### config.mk
export PLATFORM = asap7
export DESIGN_NAME = micro_seq_flat
export DESIGN_NICKNAME = d
export VERILOG_FILES = /design/src/rtl/micro_seq_if.sv /design/src/rtl/micro_seq.sv /design/src/flat_wrapper.sv
export SDC_FILE = /design/constraint.sdc
export NUM_CORES = 1
export LEC_CHECK = 0
export BUFFER_PORTS_ARGS = -buffer_cell BUFx2_ASAP7_75t_R
export CAP_MARGIN = 20
export CORE_MARGIN = 1
export CORE_UTILIZATION = 57
export CORNER = TC
export DETAILED_ROUTE_END_ITERATION = 6
export HOLD_SLACK_MARGIN = 10.0
export PLACE_DENSITY_LB_ADDON = 0.05
export SYNTH_ARGS = -nofsm -noshare
export SYNTH_HDL_FRONTEND = slang
export SYNTH_SLANG_ARGS = --single-unit
### constraint.sdc
# times in ps, capacitances in fF
create_clock -name clk -period 380 [get_ports clk]
set_clock_uncertainty 20 [all_clocks]
set_input_delay 76 -clock clk [delete_from_list [all_inputs] [get_ports clk]]
set_output_delay 76 -clock clk [all_outputs]
set_load 0.5 [all_outputs]
### src/rtl/micro_seq_if.sv
// Bus bundle between the micro-sequencer, its microcode ROM and the
// microinstruction decoder. Sequencer side uses the slave modport.
interface micro_seq_if #(
    parameter int AW = 6
);
    logic          start;
    logic          stall;
    logic [3:0]    flags;
    logic [AW-1:0] rom_addr;
    logic [8:0]    rom_data;
    logic [8:0]    ir;
    logic          ir_valid;
    logic          busy;
    logic          halted;
    logic          err;

    modport master (
        output start, stall, flags, rom_data,
        input  rom_addr, ir, ir_valid, busy, halted, err
    );

    modport slave (
        input  start, stall, flags, rom_data,
        output rom_addr, ir, ir_valid, busy, halted, err
    );
endinterface

### src/rtl/micro_seq.sv
// Microprogram sequencer driving a synchronous microcode ROM.
// Define SEQ_CALL_EN to add the one-level CALL/RET return register.
module micro_seq #(
    parameter int            AW       = 6,
    parameter logic [AW-1:0] RST_ADDR = '0
) (
    input logic        clk,
    input logic        rst_n,
    micro_seq_if.slave bus
);

    typedef enum logic [2:0] {
        IDLE   = 3'd0,
        FETCH  = 3'd1,
        LOAD   = 3'd2,
        EXEC   = 3'd3,
        TFETCH = 3'd4,
        TLOAD  = 3'd5,
        HALT   = 3'd6
    } state_e;

    localparam logic [2:0] OP_BRANCH = 3'b111;
    localparam logic [2:0] COND_HALT = 3'b111;

    state_e        state_q;
    logic [AW-1:0] upc_q;
    logic [AW-1:0] rom_addr_q;
    logic [8:0]    ir_q;
    logic [3:0]    flag_q;
    logic          ir_valid_q;
    logic          busy_q;
    logic          halted_q;

    logic [AW-1:0] upc_p1;
    logic [AW-1:0] upc_p2;
    logic [AW-1:0] target;
    logic [AW-1:0] tload_upc;
    logic          taken;
    logic          is_branch;
    logic          is_halt;

`ifdef SEQ_CALL_EN
    localparam logic [8:0] RET_WORD = 9'b000_111111;

    logic [AW-1:0] ret_addr_q;
    logic          ret_v_q;
    logic          err_q;
    logic          is_ret;
    logic          is_call;

    assign is_ret  = (ir_q == RET_WORD);
    assign is_call = (ir_q[2:0] == 3'b000);
`endif

    // Address arithmetic deliberately wraps modulo 2^AW.
    assign upc_p1    = upc_q + AW'(1);
    assign upc_p2    = upc_q + AW'(2);
    assign target    = bus.rom_data[AW-1:0];
    assign is_branch = (ir_q[8:6] == OP_BRANCH);
    assign is_halt   = is_branch && (ir_q[2:0] == COND_HALT);

    // flag_q is {Z,N,C,V}, captured during EXEC of the branch word.
    always_comb begin
        // NOTE: default assigned first so this block cannot infer a latch.
        taken = 1'b0;
        case (ir_q[2:0])
            3'b000: begin
`ifdef SEQ_CALL_EN
                taken = 1'b1;
`else
                taken = 1'b0;
`endif
            end
            3'b001:  taken = 1'b1;
            3'b010:  taken = flag_q[3];
            3'b011:  taken = !flag_q[3];
            3'b100:  taken = flag_q[2];
            3'b101:  taken = flag_q[1];
            3'b110:  taken = flag_q[0];
            default: taken = 1'b0;
        endcase
    end

    assign tload_upc = taken ? target : upc_p2;

    // NOTE: only non-blocking assignments here, so every register sees
    // pre-edge values of the others regardless of statement order.
    always_ff @(posedge clk or negedge rst_n) begin
        if (!rst_n) begin
            state_q    <= IDLE;
            upc_q      <= RST_ADDR;
            rom_addr_q <= RST_ADDR;
            ir_q       <= 9'h000;
            flag_q     <= 4'h0;
            ir_valid_q <= 1'b0;
            busy_q     <= 1'b0;
            halted_q   <= 1'b0;
`ifdef SEQ_CALL_EN
            ret_addr_q <= '0;
            ret_v_q    <= 1'b0;
            err_q      <= 1'b0;
`endif
        end else if (!bus.stall) begin
            case (state_q)
                IDLE, HALT: begin
                    if (bus.start) begin
                        state_q    <= FETCH;
                        upc_q      <= RST_ADDR;
                        rom_addr_q <= RST_ADDR;
                        busy_q     <= 1'b1;
                        halted_q   <= 1'b0;
                    end
                end
                FETCH: state_q <= LOAD;
                LOAD: begin
                    ir_q       <= bus.rom_data;
                    ir_valid_q <= 1'b1;
                    state_q    <= EXEC;
                end
                EXEC: begin
                    ir_valid_q <= 1'b0;
                    flag_q     <= bus.flags;
`ifdef SEQ_CALL_EN
                    if (is_ret) begin
                        if (ret_v_q) begin
                            upc_q      <= ret_addr_q;
                            rom_addr_q <= ret_addr_q;
                            ret_v_q    <= 1'b0;
                            state_q    <= FETCH;
                        end else begin
                            err_q    <= 1'b1;
                            busy_q   <= 1'b0;
                            halted_q <= 1'b1;
                            state_q  <= HALT;
                        end
                    end else
`endif
                    if (!is_branch) begin
                        upc_q      <= upc_p1;
                        rom_addr_q <= upc_p1;
                        state_q    <= FETCH;
                    end else if (is_halt) begin
                        busy_q   <= 1'b0;
                        halted_q <= 1'b1;
                        state_q  <= HALT;
                    end else begin
                        rom_addr_q <= upc_p1;
                        state_q    <= TFETCH;
                    end
                end
                TFETCH: state_q <= TLOAD;
                TLOAD: begin
                    upc_q      <= tload_upc;
                    rom_addr_q <= tload_upc;
                    state_q    <= FETCH;
`ifdef SEQ_CALL_EN
                    if (is_call) begin
                        ret_addr_q <= upc_p2;
                        ret_v_q    <= 1'b1;
                    end
`endif
                end
                default: begin
                    state_q    <= IDLE;
                    ir_valid_q <= 1'b0;
                    busy_q     <= 1'b0;
                    halted_q   <= 1'b0;
                end
            endcase
        end
    end

    assign bus.rom_addr = rom_addr_q;
    assign bus.ir       = ir_q;
    // The decoder must never act on a frozen instruction.
    assign bus.ir_valid = ir_valid_q && !bus.stall;
    assign bus.busy     = busy_q;
    assign bus.halted   = halted_q;
`ifdef SEQ_CALL_EN
    assign bus.err      = err_q;
`else
    assign bus.err      = 1'b0;
`endif

endmodule

### src/flat_wrapper.sv
// flat-port wrapper written by rule: the top's interface ports become plain ports
module micro_seq_flat 
#(
    parameter int            AW       = 6,
    parameter logic [AW-1:0] RST_ADDR = '0
)
  (clk, rst_n, bus_start, bus_stall, bus_flags, bus_rom_data, bus_rom_addr, bus_ir, bus_ir_valid, bus_busy, bus_halted, bus_err);
  micro_seq_if #(.AW(AW)) bus_i ();
  input logic clk;
  input logic rst_n;
  input wire logic [$bits(bus_i.start)-1:0] bus_start;
  input wire logic [$bits(bus_i.stall)-1:0] bus_stall;
  input wire logic [$bits(bus_i.flags)-1:0] bus_flags;
  input wire logic [$bits(bus_i.rom_data)-1:0] bus_rom_data;
  output wire logic [$bits(bus_i.rom_addr)-1:0] bus_rom_addr;
  output wire logic [$bits(bus_i.ir)-1:0] bus_ir;
  output wire logic [$bits(bus_i.ir_valid)-1:0] bus_ir_valid;
  output wire logic [$bits(bus_i.busy)-1:0] bus_busy;
  output wire logic [$bits(bus_i.halted)-1:0] bus_halted;
  output wire logic [$bits(bus_i.err)-1:0] bus_err;
  assign bus_i.start = bus_start;
  assign bus_i.stall = bus_stall;
  assign bus_i.flags = bus_flags;
  assign bus_i.rom_data = bus_rom_data;
  assign bus_rom_addr = bus_i.rom_addr;
  assign bus_ir = bus_i.ir;
  assign bus_ir_valid = bus_i.ir_valid;
  assign bus_busy = bus_i.busy;
  assign bus_halted = bus_i.halted;
  assign bus_err = bus_i.err;
  micro_seq #(.AW(AW), .RST_ADDR(RST_ADDR)) u_core (.clk(clk), .rst_n(rst_n), .bus(bus_i));
endmodule
# Word-level counts from Yosys, hierarchy flattened
# Index checks and enable logic that the tools add are counted.
# W data, S select, Z words.
[classes]
eq_ne = 19
add_sub_neg = 2
reduce_logical = 16
n_bitwise = 3
muxes = 21
[ops]
columns = ["op", "n"]
rows = [
  ["$pmux W6 S3", 2],
  ["$mux W6", 5],
  ["$eq A3 B3 Y1 const B", 8],
  ["$pmux W3 S6", 1],
  ["$eq A3 B2 Y1 const B", 4],
  ["$reduce_and A2 Y1", 4],
  ["$reduce_and A4 Y1", 2],
  ["$add A6 B1 Y6 const B", 1],
  ["$add A6 B2 Y6 const B", 1],
  ["$eq A3 B1 Y1 const B", 2],
  ["$mux W1", 6],
  ["$mux W3", 2],
  ["$pmux W1 S3", 2],
  ["$pmux W1 S6", 1],
  ["$reduce_and A5 Y1", 1],
  ["$reduce_or A5 Y1", 1],
  ["$ne A2 B1 Y1 const B", 2],
  ["$ne A2 B2 Y1 const B", 2],
  ["$reduce_or A4 Y1", 1],
  ["$logic_not A3 Y1", 1],
  ["$ne A3 B3 Y1 const B", 1],
  ["$not A1 Y1", 3],
  ["$reduce_bool A3 Y1", 1],
  ["$logic_and A1 B1 Y1", 2],
  ["other kinds (4)", 5],
]
[word_totals]
register_bits = 31
out_inout_bits = 19
word_cells = 69
input_bits = 17

# Longest topological paths before layout
# Gate-level depths: netlist of the first run.
[logic_depth]
word_depth = 5
ltp_mapped = 9
ltp_nobuf = 6

# Worst setup path before layout of the first run
# OpenSTA, ideal clock, no wires.
[synth_timing]
path_type = "flip-flop to flip-flop"
start = "register u_core.state_q[1]"
end = "register u_core.upc_q[4]"
setup_slack_ps = 62.5
period_less_slack_ps = 317.5
t_required_ps = 339.5
stages_incl_launch_ff = 10
n_path_buf = 3
arrival_ps = 277.0
setup_time_ps = 20.5
path_cell_list = "DFFASRHQNx1 -> BUFx6f -> XNOR2x1 -> AND3x1 -> OA21x2 -> BUFx6f -> OA21x2 -> BUFx6f -> AND5x1 -> AO221x2"
[synth_via]
elab_chain_len = 4
word_cells_on_any_way = 10
classes_between = "eq/ne (5); mux (1); reduce/logical (4)"
[synth_rtl]
columns = ["element", "line_no", "source"]
rows = [
  ["start: declaration", "micro_seq.sv:25", "state_e state_q;"],
  ["start signal: assignment", "micro_seq.sv:90", "state_q <= IDLE;"],
  ["start signal: assignment", "micro_seq.sv:107", "state_q <= FETCH;"],
  ["start signal: assignment", "micro_seq.sv:114", "FETCH: state_q <= LOAD;"],
  ["$eq A3 B3 Y1 or $logic_not A3 Y1 (tied branches)", "micro_seq.sv:104", "case (state_q)"],
  ["$reduce_or A2 Y1", "micro_seq.sv:104", ""],
  ["$ne A2 B2 Y1 (no source line) or $reduce_bool A3 Y1 (tied branches)", "n/a", ""],
  ["$reduce_and A4 Y1 (no source line)", "n/a", ""],
  ["end signal: assignment", "micro_seq.sv:139", "upc_q <= upc_p1;"],
  ["end signal: assignment", "micro_seq.sv:153", "upc_q <= tload_upc;"],
  ["end: declaration", "micro_seq.sv:26", "logic [AW-1:0] upc_q;"],
]
# Parallel ways exist; a longest one is shown, timed or not.
# A chain may end at the register's enable or synchronous reset.

# Worst setup path after layout of the first run
[layout_timing]
start = "register u_core.state_q[2]"
end = "register u_core.upc_q[4]"
# Same word-level chain as after synthesis.

==> metrics.txt, run 1 <==
Initial DRT Pass Iterations=4; count of final max-slew check failures=0; Slew headroom=56.6%; reg2reg path depth=6; Worst Path Required=394 ps; Die Y=9.02 um; # setup viols final=0; post-cts sizing count=0; top cells by area, synth=DFFASRHQNx1, AO21x1, INVx1; IO Count=36; syn_area_per_cell=0.130 um2; gpl congestion=0.539; nets@finish=296; Ys Warns=1; antenna cells=0; pwr/cell area=17300 mW/mm2; Gate Count Post-Synth=216; Startpoint Class=register; Root Buffer Master=BUFx2; gr usage total=8.00%; Reg area=11.8 um2; # clock sinks=31; maxcap violations=0; maximum clock frequency=2960 MHz; Avg Vias per Cell=6.25; vias in the first global route=1903; Hold WC Path Type=input port to register; Place WS=46.9 ps; RSZ-0062 raised after global routing=no; share of cells above drive strength 1=29.3%; Filler cells=282; CP Class=register to register; Syn Std Cell Area=28.1 um2; Residual DRC=0; register area share after synthesis=41.8%; worst-skew pair later-pin latency=50 ps; Critical R2R Launch=u_core.state_q[2]$_DFFE_PN0P_; CP Max Fanout=10; Finished Core Util=70.7%; CTS buffer count=5; Critical Path End Type=register; Period Utilization, post-route=89.0%; area delta synth->final=18.3%; Die ar.=81.4 um2; Worst setup endpoint=u_core.upc_q[4]$_DFFE_PN0P_; Cell variety after synth=27; row count=25; DPL Wire Length=381 um; area leader, netlist=DFFASRHQNx1; initial DRC count=47; first-pass GRT wire length=818 um; setup TNS=0 ps; routed wire length=492 um; H-Tree Depth=2; Critical Path AT=352 ps; launch point of the worst path=u_core.state_q[2]$_DFFE_PN0P_; Port Buffers=34; reg2reg end=u_core.upc_q[4]$_DFFE_PN0P_; status=finished, final reports clean; DR vias=2062; starting density of the core=59.8%; Hold Fails Final Rpt=0; register-to-register setup slack=42 ps; crit path time final=338 ps; CTS max path bufs=2; flops & latches, synth=31; CTS Hold Buffers Added=0; largest net degree at the start of global routing=32; Reg clk slew, reported paths=28 ps; fin worst setup slack=41.9 ps; TritonCTS clock tree=done; Worst Max-Slew Pin Slew=139 ps; multi-input logic area=13.7 um2; antenna viol nets, final=0; post-CTS setup repair buffer count=0; total grt overflow=0; Yosys top cell area share=41.8%; WL per Instance=1.49 um; Core Box Area=47.0 um2; Max VDD drop=2.94 mV; Die W=9.02 um; Pleak=0.0221 uW
kinds of logic (layout without fill, tap and decap cells):
| kind of cell | after synthesis | count (layout) | share of synthesized area, % |
|---|---|---|---|
| AO/OA/AOI/OAI | 68 | 68 | 24.4 |
| XOR/XNOR | 7 | 7 | 4.05 |
| buffers and inverters | 45 | 79 | 9.19 |
| flip-flops | 31 | 31 | 41.8 |
| other | 2 | 32 | 0.311 |
| AND/OR/NAND/NOR | 63 | 63 | 20.2 |
cell usage after synthesis, drive strengths merged:
master and count:
AND2 5, AND3 11, AND4 7, AND5 1, AO21 37, AO221 4
AO32 2, AOI21 2, BUF 11, DFFASRHQN 31, INV 34, NAND2 10
NOR2 14, OA21 14, OA211 1, OA22 3, OAI21 5, OR2 7
OR3 6, OR4 2, TIEHI 1, TIELO 1, XNOR2 5, XOR2 2
flip-flops by register name (all words and copies together) (netlist names):
name                 count
u_core.ir_valid_q        1
u_core.bus.ir            9
u_core.flag_q            4
u_core.bus.halted        1
u_core.bus.rom_addr      6
u_core.state_q           3
u_core.upc_q             6
u_core.bus.busy          1
per-layer routing:
layer | global-route usage (%) | wire length [um] | vias up
M4 | 4.38 | 60 | 17
M3 | 15.0 | 226 | 126
M6 | 0 | 0 | 0
M7 | 0 | 0 | -
M5 | 2.73 | 15 | 0
M2 | 17.3 | 190 | 1104
M1 | - | - | 815
critical path, stage by stage (launching register included):
cell and delay (ps):
DFFASRHQNx1 88, XNOR2x1 40, AND3x1 28, OA21x2 36, OA21x2 41, AND5x1 45
AO221x2 23
power breakdown:
| part | switching, uW | internal (uW) | leakage (uW) |
|---|---|---|---|
| Clock | 31.3 | 29.4 | 0.000784 |
| Combinational | 146 | 165 | 0.0160 |
| Sequential | 45.8 | 159 | 0.00538 |
final cells by class:
class                   instances  share of cell area [%]
tie cells                      32                    4.21
clock buffers                   8                    2.15
multi-input cells             138                    41.2
repair buffers                 37                    8.25
inverters                      34                    4.48
well taps                      50                    4.39
flip-flops and latches         31                    35.4
how the worst min path moves through the flow:
stage | slack [ps] | start | cells past startpoint | endpoint
floorplan | 35 | rst_n | 0 | u_core.bus.busy$_DFFE_PN0P_
global placement | 50 | u_core.bus.busy$_DFFE_PN0P_ | 2 | u_core.bus.busy$_DFFE_PN0P_
detailed placement | 50 | u_core.flag_q[0]$_DFFE_PN0P_ | 2 | u_core.flag_q[0]$_DFFE_PN0P_
CTS | 18 | bus_rom_data[8] | 3 | u_core.bus.ir[8]$_DFFE_PN0P_
global route | 17 | bus_rom_data[8] | 3 | u_core.bus.ir[8]$_DFFE_PN0P_
finish | 20 | bus_rom_data[8] | 3 | u_core.bus.ir[8]$_DFFE_PN0P_
metrics by stage:
step	power, uW	hold WS, ps	cell area [um2]	std cells
global placement	515	50.3	32.5	322
finish	576	19.6	33.2	330
floorplan	474	34.8	29.4	246
CTS	577	18.1	33.2	330
detailed placement	518	50.1	32.5	322
global route	599	17.1	33.2	330
placed cells by master, fill, tap and decap left out, types with 2 or more instances in the layout:
master,instances
OR2x2,7
OAI21x1,5
AO221x1,3
NOR2x1,14
AND3x1,11
NAND2x1,10
BUFx3,3
XOR2x2,2
OA22x2,3
AOI21x1,2
TIEHIx1,31
OR3x1,6
OA21x2,14
BUFx2,41
OR4x1,2
AND2x2,5
XNOR2x2,4
DFFASRHQNx1,31
INVx1,34
AND4x1,7
AO21x1,37
AO32x1,2
Power figures use the tool's default switching activity.
==> run 2, diff against run 1 <==
--- a/config.mk
+++ b/config.mk
@@ -13,4 +13,5 @@
 export DETAILED_ROUTE_END_ITERATION = 6
-export HOLD_SLACK_MARGIN = 10.0
+export HOLD_SLACK_MARGIN = 6.0
 export PLACE_DENSITY_LB_ADDON = 0.05
+export REMOVE_ABC_BUFFERS = 1
 export SYNTH_ARGS = -nofsm -noshare
==> constraint.sdc (replaced) <==
# times in ps, capacitances in fF
create_clock -name clk -period 380 [get_ports clk]
set_clock_uncertainty 20 [all_clocks]
set_input_delay 19 -clock clk [delete_from_list [all_inputs] [get_ports clk]]
set_output_delay 19 -clock clk [all_outputs]
set_load 0.5 [all_outputs]
==> run 2 against run 1 <==
Effect of this change: non-clock buffer count is 47 higher; critical path depth is 1 higher; count of clock-buffer cells in the layout fell by 1; first-iteration DRC count down 53%; sequential share of layout area is 3.4 points lower; power up 7.3%; die area unchanged; setup slack worse by 11 ps; sequential power hardly changed; clock power is 14% higher; critical endpoint is now u_core.flag_q[3]$_DFFE_PN0P_; largest cell class unchanged.
==> metrics.txt, run 2 (synthesis results as in run 1) <==
nets@finish=343 (+16%); combinational power share=55.9% (+2.0 points); first-pass GRT wire length=965 um (+18%); gr usage total=9.44% (+1.4 points); maxcap violations=0 (unchanged); CTS max path bufs=2 (unchanged); placed insts=322 (unchanged); slowest CP cell=DFFASRHQNx1; register-to-register setup slack=30 ps (-11 ps); post-cts sizing count=0 (unchanged); IO Count=36 (unchanged); starting density of the core=59.8% (unchanged); WL per Instance=1.49 um (-0.37%); RSZ-0062 raised after global routing=no; Net Switching=238 uW (+6.7%); Reg clk slew, reported paths=31 ps (+3 ps); # clock sinks=31 (unchanged); routed length on M2=203 um (+6.8%); Clock Power Share=11.2% (+0.7 points); vias in the first global route=2165 (+14%); # setup viols final=0 (unchanged); gpl congestion=0.531 (-1.6%); M3 WL=280 um (+24%); Hold WC Path Type=input port to register; total grt overflow=0 (unchanged); Critical R2R Launch=u_core.state_q[1]$_DFFE_PN0P_; Root Buffer Master=BUFx2; Startpoint Class=register; CP Class=register to register; H-Tree Depth=2 (unchanged); antenna cells=0 (unchanged); Filler cells=246 (-13%); initial DRC count=22 (-53%); Most Frequent Cell on Critical Path=NAND2x1; Non-Filler Instances=377 (+14%); DPL Wire Length=377 um (-0.95%); Int Power=380 uW (+7.6%); share of cells above drive strength 1=39.4% (+10 points); status=finished, final reports clean; max reg flops=9 (unchanged); Max VDD drop=3.33 mV (+13%); pwr/cell area=16800 mW/mm2 (-3.0%); routed wire length=560 um (+14%); Die ar.=81.4 um2 (unchanged); M4 WL=63 um (+5.0%); Hold Crit Start=bus_stall; Worst path top cell family by delay=simple AND/OR/NAND/NOR gates; CTS buffer count=5 (unchanged); post-CTS setup repair buffer count=0 (unchanged); Port Buffers=34 (unchanged); Hold Fails Final Rpt=0 (unchanged); largest net degree at the start of global routing=32 (unchanged); DR vias=2247 (+9.0%); most frequent cells in the layout=BUFx2, AO21x1, INVx1, DFFASRHQNx1, TIEHIx1; CP Max Fanout=15 (+5); commonest non-fill, non-tap cell in the layout=BUFx2; sequential group share of total power=32.9% (-2.7 points); Worst Path Buf+Inv=3 (+3); Reg area=11.8 um2 (unchanged); Worst Max-Slew Pin Slew=137 ps (-2.02 ps); Avg Vias per Cell=5.96 (-4.6%); sw frac=38.5% (-0.19 points); Pleak=0.0256 uW (+16%); setup TNS=0 ps (unchanged); antenna viol nets, final=0 (unchanged); crit path time final=350 ps (+11.5 ps); worst-skew pair later-pin latency=52 ps (about the same); count of final max-slew check failures=0 (unchanged); Critical Path AT=365 ps (+13 ps); Period Utilization, post-route=92.0% (+3.0 points); Worst Path Required=395 ps (+2 ps); max layer used=M5; Core Box Area=47.0 um2 (unchanged); Cell Chain, Critical Path=BUFx3, INVx1, AND3x1, NAND2x1, NAND2x1, OA21x2, BUFx2; TritonCTS clock tree=done; maximum clock frequency=2860 MHz (-3.3%); CP max stage delay=73 ps (-15 ps); Critical Path End Type=register; launch point of the worst path=u_core.state_q[1]$_DFFE_PN0P_; Finished Core Util=78.2% (+7.5 points); Residual DRC=0 (unchanged); area delta synth->final=30.8%; Die W=9.02 um (unchanged); total chip power=618 uW (+7.3%); Die Y=9.02 um (unchanged); Initial DRT Pass Iterations=3 (-1); Slew headroom=57.2% (+0.63 points); multi-input logic area=13.7 um2 (unchanged); row count=25 (unchanged); Min Hold Slack=8.88 ps (-10.7 ps)
## run 2: routing by layer
| metal | up-vias | track usage (%) |
|---|---|---|
| M1 | 909 | - |
| M2 | 1200 | 19.6 |
| M3 | 125 | 19.5 |
| M4 | 13 | 4.32 |
| M5 | 0 | 2.51 |
| M6 | 0 | 0 |
| M7 | - | 0 |
## run 2: stage by stage
step	area [um2]	setup slack, ps
2_1_floorplan	28.3	56.5
3_3_place_gp	32.5	50.4
3_5_place_dp	32.5	47.7
4_1_cts	36.8	34.4
5_1_grt	36.8	18.9
6_report	36.8	30.4
## run 2: layout make-up
class                           instances  area share, %
Tap cell                               50           3.97
Inverter                               34           4.05
Clock buffer                            7           2.02
Clock inverter                          1          0.198
Timing Repair Buffer                   84           16.8
Tie cell                               32           3.81
Sequential cell                        31           32.0
Multi-Input combinational cell        138           37.2
## run 2: power by group through the flow
stage	Combinational [uW]	Clock (uW)	Sequential (uW)
after floorplan	246	0	204
after global placement	309	0	205
after detailed placement	311	0	206
after CTS	342	69.3	203
after global routing	364	72.3	206
final	346	69.2	203
## run 2: repair_timing
action,CTS,global route
endpoints found under the hold margin,60,0
endpoints found under the setup margin,0,0
hold buffers,47,0
## run 2: worst paths after layout
check / to / cells past startpoint
setup / recovery: u_core.flag_q[3]$_DFFE_PN0P_ / 7
hold / removal: u_core.ir_valid_q$_DFFE_PN0P_ / 4
setup reg to reg: u_core.flag_q[3]$_DFFE_PN0P_ / 7
hold reg to reg: u_core.bus.busy$_DFFE_PN0P_ / 2
max in group asynchronous: u_core.bus.ir[1]$_DFFE_PN0P_ / 4
min in group asynchronous: u_core.state_q[1]$_DFFE_PN0P_ / 4
## run 2: worst reg2reg max path: cells and delay by family (launching register included)
kind	cells	stage delay, ps
simple gates	3	143
buf+inv	3	73
flops	1	73
compound gates	1	25
==> run 3, diff against run 2 <==
Settings changed: CORE_UTILIZATION 57 to 35, REMOVE_ABC_BUFFERS 1 to default.
==> run 3 against run 2 <==
Effect of this change: sequential share of layout area shrank 0.43 points; global-route usage fell by 3.5 points; fmax up 3.2%; register-to-register slack better by 11 ps; non-clock buffer count is 1 higher; power decreased by 0.39%; first-iteration DRC count increased by 4.5%; critical path depth shrank 1; hold slack improved by 0.25 ps; via count hardly changed; highest routed layer unchanged.
==> metrics.txt, run 3 (synthesis results as in run 1) <==
Root Buffer Master=BUFx2; Worst Path Required=396 ps (about the same); most frequent cells in the layout=BUFx2, AO21x1, INVx1, DFFASRHQNx1, TIEHIx1; total grt overflow=0 (unchanged); Worst Max-Slew Pin Slew=137 ps (+0.0231 ps); Critical Path AT=355 ps (-10 ps); Hold Fails Final Rpt=0 (unchanged); Port Buffers=34 (unchanged); nets@finish=344 (+0.29%); routed wire length=562 um (+0.36%); WL per Instance=1.43 um (-3.5%); Die Y=11.0 um (+21%); post-CTS setup repair buffer count=0 (unchanged); Max VDD drop=3.34 mV (+0.41%); Reg clk slew, reported paths=31 ps (about the same); share of cells above drive strength 1=39.6% (+0.18 points); Residual DRC=0 (unchanged); crit path time final=339 ps (-10.9 ps); row count=32 (+28%); initial DRC count=23 (+4.5%); Startpoint Class=register; pwr/cell area=16500 mW/mm2 (-1.7%); gpl congestion=0.549 (+3.4%); CP Max Fanout=10 (-5); worst-skew pair later-pin latency=52 ps (about the same); RSZ-0062 raised after global routing=no; Die ar.=120 um2 (+48%); antenna viol nets, final=0 (unchanged); area delta synth->final=32.6%; antenna cells=0 (unchanged); Period Utilization, post-route=89.1% (-2.9 points); Core Box Area=77.0 um2 (+64%); CP Class=register to register; DPL Wire Length=409 um (+8.6%); setup TNS=0 ps (unchanged); DR vias=2249 (+0.089%); Die W=11.0 um (+21%); post-cts sizing count=0 (unchanged); Critical Path End Type=register; CTS max path bufs=2 (unchanged); Pleak=0.0257 uW (+0.46%); Initial DRT Pass Iterations=2 (-1); starting density of the core=36.5% (-23 points); H-Tree Depth=2 (unchanged); Avg Vias per Cell=5.74 (-3.7%); total chip power=616 uW (-0.39%); Hold WC Path Type=input port to register; # setup viols final=0 (unchanged); Design Area, Final=37.3 um2 (+1.3%); # clock sinks=31 (unchanged); fin worst setup slack=41.3 ps (+10.9 ps); IO Count=36 (unchanged); status=finished, final reports clean; largest net degree at the start of global routing=32 (unchanged); register-to-register setup slack=41 ps (+11 ps); max reg flops=9 (unchanged); maximum clock frequency=2950 MHz (+3.2%); Place WS=44.5 ps (-3.21 ps); commonest non-fill, non-tap cell in the layout=BUFx2; post-place instance area=33.0 um2 (+1.5%); TritonCTS clock tree=done; Min Hold Slack=9.13 ps (+0.255 ps); first-pass GRT wire length=922 um (-4.5%); maxcap violations=0 (unchanged); count of final max-slew check failures=0 (unchanged); gr usage total=5.93% (-3.5 points); CTS Hold Buffers Added=47 (unchanged); CTS buffer count=5 (unchanged); vias in the first global route=2023 (-6.6%); Slew headroom=57.2% (about the same)
==> run 3: changes by cell type in the layout (fill, tap and decap cells not counted), sizes merged <==
cell	before	now
BUF	91	92
==> run 3: stage by stage <==
stage               instances  utilization (%)
CTS                       392             48.4
global route              392             48.4
finish                    392             48.4
global placement          337             42.9
floorplan                 246                -
detailed placement        337             42.9
==> run 3: report_power, final <==
group	total, uW	internal (uW)	switching (uW)
combinational	345	189	156
clock	69.1	34.2	34.9
sequential	202	159	42.7
==> run 3: final timing paths <==
kind,start,end,depth (start not counted)
max in group asynchronous,rst_n,u_core.bus.ir[3]$_DFFE_PN0P_,4
hold / removal,bus_rom_data[8],u_core.bus.ir[8]$_DFFE_PN0P_,6
setup reg to reg,u_core.state_q[2]$_DFFE_PN0P_,u_core.upc_q[4]$_DFFE_PN0P_,6
setup / recovery,u_core.state_q[2]$_DFFE_PN0P_,u_core.upc_q[4]$_DFFE_PN0P_,6
min in group asynchronous,rst_n,u_core.upc_q[5]$_DFFE_PN0P_,4
hold reg to reg,u_core.bus.busy$_DFFE_PN0P_,u_core.bus.busy$_DFFE_PN0P_,2
==> run 3: area by class of cell <==
| cell class | instances | area [um2] |
|---|---|---|
| tie | 32 | 1.40 |
| inverter | 34 | 1.49 |
| tap | 64 | 1.87 |
| fill | 469 | 39.7 |
| sequential | 31 | 11.8 |
| multi-input combinational | 138 | 13.7 |
| timing repair buffer | 85 | 6.25 |
| clock inverter | 1 | 0.0729 |
| clock buffer | 7 | 0.744 |
==> run 3: worst max-delay path, stage by stage (launching register included) <==
cell and delay, ps:
DFFASRHQNx1 89, XNOR2x1 39, AND3x1 28, OA21x2 36, OA21x2 42, AND5x1 45
AO221x2 23
==> run 3: per-layer routing <==
metal  routed length [um]  global-route usage, %  vias to the layer above
M4                     47                   2.63                       17
M6                      0                      0                        0
M7                      0                      0                        -
M3                    260                   10.8                       99
M5                     15                   1.86                        0
M2                    239                   13.9                     1223
M1                      -                      -                      910
